### src/rtl/multicycle_ctrl_gen2.sv
// Multicycle MIPS-subset control unit: state register, combinational control decode
// and a retired-instruction counter.
module multicycle_ctrl_gen2 #(
  parameter int unsigned ALU_OP_W     = 3,
  parameter int unsigned CNT_W        = 16,
  parameter bit          ILLEGAL_HALT = 1'b1
) (
  input  logic                clk,
  input  logic                rst,
  input  logic                zero_flag,
  input  logic [31:0]         instruction,
  input  logic                mem_ready,
  output logic                pc_write,
  output logic                iord,
  output logic                mem_read,
  output logic                mem_write,
  output logic                ir_write,
  output logic                reg_dst,
  output logic                write_reg_sel,
  output logic                mem_to_reg,
  output logic                write_data_sel,
  output logic                reg_write,
  output logic                alu_src_a,
  output logic [1:0]          alu_src_b,
  output logic [1:0]          pc_src,
  output logic [ALU_OP_W-1:0] alu_op,
  output logic                halted,
  output logic [CNT_W-1:0]    retired_count
);

  localparam logic [5:0] OpRtype = 6'b000000;
  localparam logic [5:0] OpJ     = 6'b000010;
  localparam logic [5:0] OpJal   = 6'b000011;
  localparam logic [5:0] OpBeq   = 6'b000100;
  localparam logic [5:0] OpBne   = 6'b000101;
  localparam logic [5:0] OpAddi  = 6'b001000;
  localparam logic [5:0] OpSlti  = 6'b001010;
  localparam logic [5:0] OpAndi  = 6'b001100;
  localparam logic [5:0] OpOri   = 6'b001101;
  localparam logic [5:0] OpLw    = 6'b100011;
  localparam logic [5:0] OpSw    = 6'b101011;

  localparam logic [5:0] FnAdd = 6'b100000;
  localparam logic [5:0] FnSub = 6'b100010;
  localparam logic [5:0] FnAnd = 6'b100100;
  localparam logic [5:0] FnOr  = 6'b100101;
  localparam logic [5:0] FnSlt = 6'b101010;
  localparam logic [5:0] FnJr  = 6'b001000;

  localparam logic [2:0] AluAnd = 3'b000;
  localparam logic [2:0] AluOr  = 3'b001;
  localparam logic [2:0] AluAdd = 3'b010;
  localparam logic [2:0] AluSub = 3'b110;
  localparam logic [2:0] AluSlt = 3'b111;

  typedef enum logic [3:0] {
    StIf, StId, StJump, StJal, StBranch, StExec, StWb,
    StMemAddr, StSw, StLwRd, StLwWb, StJr, StHalt
  } state_e;

  state_e           state_q, state_d;
  logic [CNT_W-1:0] cnt_q, cnt_d;
  logic [5:0]       opcode, funct;
  logic             r_legal, retire;
  logic [2:0]       exec_alu, alu_op3;
  logic             unused_instr;

  assign opcode        = instruction[31:26];
  assign funct         = instruction[5:0];
  assign unused_instr  = ^instruction[25:6];
  assign alu_op        = ALU_OP_W'(alu_op3);
  assign retired_count = cnt_q;

  // R-type funct legality and the ALU operation used in EXEC.
  always_comb begin
    r_legal  = 1'b1;
    exec_alu = AluAdd;
    if (opcode == OpRtype) begin
      case (funct)
        FnAdd:   exec_alu = AluAdd;
        FnSub:   exec_alu = AluSub;
        FnAnd:   exec_alu = AluAnd;
        FnOr:    exec_alu = AluOr;
        FnSlt:   exec_alu = AluSlt;
        FnJr:    exec_alu = AluAdd;
        default: r_legal  = 1'b0;
      endcase
    end else begin
      case (opcode)
        OpAndi:  exec_alu = AluAnd;
        OpOri:   exec_alu = AluOr;
        OpSlti:  exec_alu = AluSlt;
        default: exec_alu = AluAdd;
      endcase
    end
  end

  // Next-state, control decode and retirement detection.
  always_comb begin
    state_d        = state_q;
    pc_write       = 1'b0;
    iord           = 1'b0;
    mem_read       = 1'b0;
    mem_write      = 1'b0;
    ir_write       = 1'b0;
    reg_dst        = 1'b0;
    write_reg_sel  = 1'b0;
    mem_to_reg     = 1'b0;
    write_data_sel = 1'b0;
    reg_write      = 1'b0;
    alu_src_a      = 1'b0;
    alu_src_b      = 2'b00;
    pc_src         = 2'b00;
    alu_op3        = 3'b000;
    halted         = 1'b0;
    retire         = 1'b0;
    unique case (state_q)
      StIf: begin
        mem_read  = 1'b1;
        alu_src_b = 2'b01;
        alu_op3   = AluAdd;
        ir_write  = mem_ready;
        pc_write  = mem_ready;
        if (mem_ready) state_d = StId;
      end
      StId: begin
        alu_src_b = 2'b11;
        alu_op3   = AluAdd;
        case (opcode)
          OpRtype: begin
            if (!r_legal)           state_d = ILLEGAL_HALT ? StHalt : StIf;
            else if (funct == FnJr) state_d = StJr;
            else                    state_d = StExec;
          end
          OpJ:                            state_d = StJump;
          OpJal:                          state_d = StJal;
          OpBeq, OpBne:                   state_d = StBranch;
          OpAddi, OpAndi, OpOri, OpSlti:  state_d = StExec;
          OpLw, OpSw:                     state_d = StMemAddr;
          default:                        state_d = ILLEGAL_HALT ? StHalt : StIf;
        endcase
      end
      StJump: begin
        pc_src   = 2'b01;
        pc_write = 1'b1;
        retire   = 1'b1;
        state_d  = StIf;
      end
      StJal: begin
        pc_src         = 2'b01;
        pc_write       = 1'b1;
        write_reg_sel  = 1'b1;
        write_data_sel = 1'b1;
        reg_write      = 1'b1;
        retire         = 1'b1;
        state_d        = StIf;
      end
      StJr: begin
        pc_src   = 2'b11;
        pc_write = 1'b1;
        retire   = 1'b1;
        state_d  = StIf;
      end
      StBranch: begin
        alu_src_a = 1'b1;
        alu_op3   = AluSub;
        pc_src    = 2'b10;
        // beq writes the PC on zero, bne on non-zero.
        pc_write  = (opcode == OpBne) ? !zero_flag : zero_flag;
        retire    = 1'b1;
        state_d   = StIf;
      end
      StExec: begin
        alu_src_a = 1'b1;
        alu_src_b = (opcode == OpRtype) ? 2'b00 : 2'b10;
        alu_op3   = exec_alu;
        state_d   = StWb;
      end
      StWb: begin
        reg_write = 1'b1;
        reg_dst   = (opcode == OpRtype);
        retire    = 1'b1;
        state_d   = StIf;
      end
      StMemAddr: begin
        alu_src_a = 1'b1;
        alu_src_b = 2'b10;
        alu_op3   = AluAdd;
        state_d   = (opcode == OpLw) ? StLwRd : StSw;
      end
      StSw: begin
        iord      = 1'b1;
        mem_write = 1'b1;
        if (mem_ready) begin
          retire  = 1'b1;
          state_d = StIf;
        end
      end
      StLwRd: begin
        iord     = 1'b1;
        mem_read = 1'b1;
        if (mem_ready) state_d = StLwWb;
      end
      StLwWb: begin
        mem_to_reg = 1'b1;
        reg_write  = 1'b1;
        retire     = 1'b1;
        state_d    = StIf;
      end
      StHalt: begin
        halted  = 1'b1;
        state_d = StHalt;
      end
      default: state_d = StIf;
    endcase
    cnt_d = retire ? cnt_q + CNT_W'(1) : cnt_q;
  end

  // State and counter registers with synchronous reset.
  always_ff @(posedge clk) begin
    if (rst) begin
      state_q <= StIf;
      cnt_q   <= '0;
    end else begin
      state_q <= state_d;
      cnt_q   <= cnt_d;
    end
  end

endmodule

### config.mk
export PLATFORM = ihp-sg13g2
export DESIGN_NAME = multicycle_ctrl_gen2
export DESIGN_NICKNAME = d
export VERILOG_FILES = /design/src/rtl/multicycle_ctrl_gen2.sv
export SDC_FILE = /design/constraint.sdc
export NUM_CORES = 1
export LEC_CHECK = 0
export BUFFER_PORTS_ARGS = -buffer_cell sg13g2_buf_2
export CAP_MARGIN = 10
export CORE_UTILIZATION = 51
export DETAILED_ROUTE_END_ITERATION = 10
export GPL_ROUTABILITY_DRIVEN = 0
export PLACE_DENSITY_LB_ADDON = 0.08
export RECOVER_POWER = 25
export SLEW_MARGIN = 10
export SYNTH_ARGS = -nofsm -noshare
export SYNTH_HDL_FRONTEND = slang
export SYNTH_SLANG_ARGS = --single-unit
### constraint.sdc
create_clock -name clk -period 1.4 [get_ports clk]
set_input_delay 0 -clock clk [delete_from_list [all_inputs] [get_ports clk]]
set_output_delay 0 -clock clk [all_outputs]
set_load 0.01 [all_outputs]
# [Word level (Yosys, flattened, before mapping)]
# Index checks and enable logic that the tools add are counted.
[word_totals] reg_bits=20 word_cells=81
[op_classes] addsub=1 n_eq_ne=31 mux=31 reduce_logical=16
[op_table] op="$eq 6x6->1 const B" count=7
[op_table] op="$eq 6x4->1 const B" count=5
[op_table] op="$pmux 4 s7" count=1
[op_table] op="$pmux 4 s6" count=1
[op_table] op="$eq 4x4->1 const B" count=5
[op_table] op="$mux 4" count=5
[op_table] op="$pmux 3 s3" count=2
[op_table] op="$add 16x1->16 const B" count=1
[op_table] op="$eq 4x3->1 const B" count=4
[op_table] op="$mux 1" count=15
[op_table] op="$eq 6x2->1 const B" count=2
[op_table] op="$eq 6x3->1 const B" count=2
[op_table] op="$pmux 3 s4" count=1
[op_table] op="$reduce_or 3->1" count=4
[op_table] op="$reduce_or 6->1" count=2
[op_table] op="$reduce_or 2->1" count=5
[op_table] op="$eq 4x2->1 const B" count=2
[op_table] op="$pmux 2 s4" count=1
[op_table] op="$logic_not 6->1" count=1
[op_table] op="$ne 2x2->1 const B" count=3
[op_table] op="$pmux 2 s3" count=1
[op_table] op="$eq 4x1->1 const B" count=1
[op_table] op="$logic_not 4->1" count=1
[op_table] op="$reduce_or 4->1" count=1
[op_table] op="other kinds (6)" count=6

# [Depth between registers and ports, before layout]
[depth] depth_word=7 ltp_mapped=6 depth_no_buf=5

# [Worst setup path after synthesis]
# No wires, ideal clock.
[synth_path] path_kind="register to register" from="register state_q[3]" to="register cnt_q[5] (netlist: retired_count[5])" setup_ns=0.122 arrival_time_ns=0.999 path_slack_ns=0.279 stages_incl_launch_ff=6 path_buffers=0 synth_period_minus_slack_ns=1.121 path_cell_list="dfrbpq_1 > nor2b_2 > nand4_1 > a21oi_1 > and4_1 > mux2_1"
[synth_via] elab_chain_cells=3 elab_cells_between_ends=9
[synth_rtl] element="from (decl)" line="61" rtl="state_e state_q, state_d;"
[synth_rtl] element="from (signal assigned)" line="222" rtl="state_q <= StIf;"
[synth_rtl] element="from (signal assigned)" line="225" rtl="state_q <= state_d;"
[synth_rtl] element="$eq 4x3->1 (tied with other cells)" line="117" rtl="unique case (state_q)"
[synth_rtl] element="$reduce_or 6->1 (no line)"
[synth_rtl] element="$pmux 1 s2 *" line="117"
[synth_rtl] element="to (signal assigned)" line="226" rtl="cnt_q <= cnt_d;"
[synth_rtl] element="to (decl)" line="62" rtl="logic [CNT_W-1:0] cnt_q, cnt_d;"
# Mark *: on every way between the ends. The rest lies on a longest branch, timed or not.
# A chain may end at the register's enable or synchronous reset.

# [Final worst setup path]
[layout_path] from="register state_q[3]" to="register cnt_q[10] (netlist: retired_count[10])"
# The elaborated chain is that of the path after synthesis.

==> impl_metrics.sql <==
INSERT INTO impl_metrics (metric_group, metric, value, unit) VALUES
('outcome', 'run_status', 'complete, no violations', ''),
('global_routing', 'overflow', '0', ''),
('setup_path', 'worstSetupEndpointType', 'flip-flop', ''),
('synthesis', 'share_of_the_yosys_chip_area_belonging_to_registers', '33.3', '%'),
('setup_path', 'data_required_time_at_the_worst_endpoint', '1470', 'ps'),
('sta', 'unrepaired_setup_endpoints_after_global_routing', 'false', ''),
('final_layout', 'layout.filler_cells', '307', ''),
('synthesis', 'ys_seq_elements', '20', ''),
('final_layout', 'antenna_cells', '0', ''),
('setup_path', 'worst_setup_path_startpoint', 'state_q[3]', ''),
('global_routing', 'grt_pass1_wl', '9710', 'µm'),
('global_routing', 'globalRoute.busiestLayer', 'Metal2', ''),
('sta', 'max_fanout_violation_count', '0', ''),
('final_layout', 'area_growth_syn_to_layout', '24.0', '%'),
('floorplan', 'floorplan.initialDensity', '54.3', '%'),
('routing', 'drtPass1Iterations', '4', ''),
('synthesis', 'netlist.area_leader.share', '33.3', '%'),
('sta', 'final_period_minus_worst_setup_slack', '1270', 'ps'),
('setup_path', 'critPathArrivalTime', '1340', 'ps'),
('global_routing', 'metal3_usage', '11.4', '%'),
('floorplan', 'rows', '19', ''),
('sta', 'drv_slew', '0', ''),
('setup_path', 'cpPeakStageDelay', '210', 'ps'),
('floorplan', 'core_region_area', '5410', 'µm²'),
('routing', 'drt_iter0_drc', '54', ''),
('setup_path', 'crit_path_cell_trace', 'nor2b_2, nand4_1, a21oi_2, buf_1, nand4_1, mux2_1', ''),
('routing', 'wl_per_cell', '19.4', 'µm'),
('setup_path', 'timing.critical_path.mode_cell', 'sg13g2_nand4_1', ''),
('clocking', 'cts_repair_resize_count', '0', ''),
('power_and_ir_drop', 'worst_ir_drop_vdd', '9.34', 'mV'),
('clocking', 'worst_setup_hold_path_clk_slew', '40', 'ps'),
('sta', 'setup_total_negative_slack', '0', 'ps'),
('placed_design', 'placement.io_buffers', '50', ''),
('sta', 'timing_hold_violations_final', '0', ''),
('sta', 'report.final.setup_viol', '0', ''),
('synthesis', 'ys_types', '29', ''),
('power_and_ir_drop', 'leakagePower', '122', 'nW'),
('routing', 'drc', '0', ''),
('clocking', 'tritoncts', 'built', ''),
('final_layout', 'nNetsFinal', '348', ''),
('sta', 'fmaxAchievable', '0.788', 'GHz'),
('setup_path', 'crit_type', 'flip-flop to flip-flop', ''),
('setup_path', 'worstRegToRegCells', '6', ''),
('setup_path', 'regToRegStartpoint', 'state_q[3]', ''),
('synthesis', 'synth.cell_area', '2940', 'µm²'),
('floorplan', 'dieWidth', '111', 'µm'),
('clocking', 'cts-buffers-inserted', '5', ''),
('setup_path', 'reg2reg_to', 'retired_count[10]', ''),
('clocking', 'tritoncts_num_sinks', '20', ''),
('final_layout', 'drive_above_1_share', '14.2', '%'),
('setup_path', 'cp_slowest_cell', 'sg13g2_a21oi_2', ''),
('clocking', 'ctsLongestPathBuffers', '2', ''),
('floorplan', 'well_tap_count', '0', ''),
('routing', 'detail_route.vias_per_cell', '5.47', ''),
('clocking', 'cts_max_level', '2', ''),
('global_routing', 'via_count_of_the_first_global_routing_pass', '1684', ''),
('routing', 'detail-route-antenna-nets', '0', ''),
('synthesis', 'synth-warning-count', '1', ''),
('clocking', 'cts-root-buf', 'sg13g2_buf_4', ''),
('min_path', 'min-delay-start', 'mem_ready', ''),
('routing', 'finalWirelength', '6000', 'µm'),
('floorplan', 'ioPinCount', '71', ''),
('sta', 'fin_crit_sh', '90.7', '%'),
('sta', 'fin_worst_skew', '5.14', 'ps'),
('global_routing', 'grt_use_metal4', '0', '%'),
('min_path', 'worst_hold_path.num_cells', '5', ''),
('setup_path', 'worst-path-max-fanout', '8', ''),
('min_path', 'worstHoldPathType', 'primary input to flip-flop', ''),
('power_and_ir_drop', 'powerDensity', '487', 'nW/µm²'),
('sta', 'hold_ws', '136', 'ps'),
('sta', 'tightest_slew', '267', 'ps');
## per-layer routing
layer | vias up | share of wire [%]
Metal4 | 0 | 0.57
Metal5 | - | 0
Metal3 | 12 | 44
Metal2 | 741 | 55
Metal1 | 944 | -
## cell type report
cell class	instances	area (µm²)	area share, %
timing repair buffer	69	577	15.8
sequential	20	980	26.9
inverter	10	54.4	1.49
tie	20	145	3.98
multi-input combinational	186	1820	49.9
clock buffer	5	72.6	1.99
## what timing repair did
item | CTS | global route
setup buffers | 0 | 0
hold endpoints to repair | 1 | 0
hold buffers | 1 | 0
setup endpoints to repair | 0 | 0
## Yosys cell counts
| cell | number |
|---|---|
| sg13g2_and2_1 | 3 |
| sg13g2_or2_1 | 3 |
| sg13g2_dfrbpq_1 | 20 |
| sg13g2_buf_1 | 10 |
| sg13g2_a21oi_2 | 1 |
| sg13g2_and4_1 | 2 |
| sg13g2_nand4_1 | 7 |
| sg13g2_nor4_1 | 5 |
| sg13g2_a22oi_1 | 4 |
| sg13g2_nor3_1 | 14 |
| sg13g2_buf_2 | 1 |
| sg13g2_a21oi_1 | 13 |
| sg13g2_nor2_1 | 36 |
| sg13g2_o21ai_1 | 10 |
| sg13g2_and3_1 | 3 |
| sg13g2_xnor2_1 | 4 |
| sg13g2_nor2b_1 | 20 |
| sg13g2_or4_1 | 3 |
| sg13g2_nand2_1 | 24 |
| sg13g2_tiehi | 1 |
| sg13g2_a221oi_1 | 3 |
| sg13g2_nand3b_1 | 1 |
| sg13g2_nand2b_1 | 7 |
| sg13g2_a21o_1 | 4 |
| sg13g2_inv_1 | 10 |
| sg13g2_or3_1 | 2 |
| sg13g2_nor2b_2 | 1 |
| sg13g2_nand3_1 | 5 |
| sg13g2_mux2_1 | 11 |
## worst max-delay path: cells and delay by family (launching register included)
kind,cells,cell delay (ps)
and+or+nand+nor,3,450
AOI/OAI and AO/OA,1,210
DFF,1,200
muxes,1,150
buffers and inverters,1,130
## registers in the layout, indices dropped and copies added (netlist names)
| register | flops |
|---|---|
| retired_count | 16 |
| state_q | 4 |
## power breakdown
group          internal [mW]  total, mW  switching [mW]
clock                  0.131      0.257           0.126
combinational          0.276      0.648           0.372
sequential             0.838      0.872          0.0344
total                   1.25       1.78           0.532
## through the flow
step / cells / setup WS (ps) / util, % / power (mW) / area [µm²]
floorplan: 247 / 279 / - / 1.29 / 3080
global placement: 304 / 163 / 66.2 / 1.52 / 3580
detailed placement: 304 / 147 / 66.2 / 1.53 / 3580
CTS: 310 / 125 / 67.8 / 1.79 / 3670
global route: 310 / 9.63 / 67.4 / 1.89 / 3650
finish: 310 / 131 / 67.4 / 1.78 / 3650
## how the worst max path moves through the flow
stage                         to  slack, ps  cells past startpoint
3_5_place_dp   retired_count[10]        150                      6
4_1_cts        retired_count[10]        130                      6
3_3_place_gp   retired_count[10]        160                      6
2_1_floorplan   retired_count[5]        280                      5
6_report       retired_count[10]        130                      6
5_1_grt        retired_count[10]         10                      6
## cells by family after synthesis
group | count (synthesis) | synth area share (%)
and+or+nand+nor | 136 | 40.8
AOI/OAI and AO/OA | 35 | 12.3
buffers and inverters | 21 | 4.63
DFF | 20 | 33.3
muxes | 11 | 6.79
xor gates and xnor gates | 4 | 1.97
other | 1 | 0.247
(Power assumes the default switching activity.)
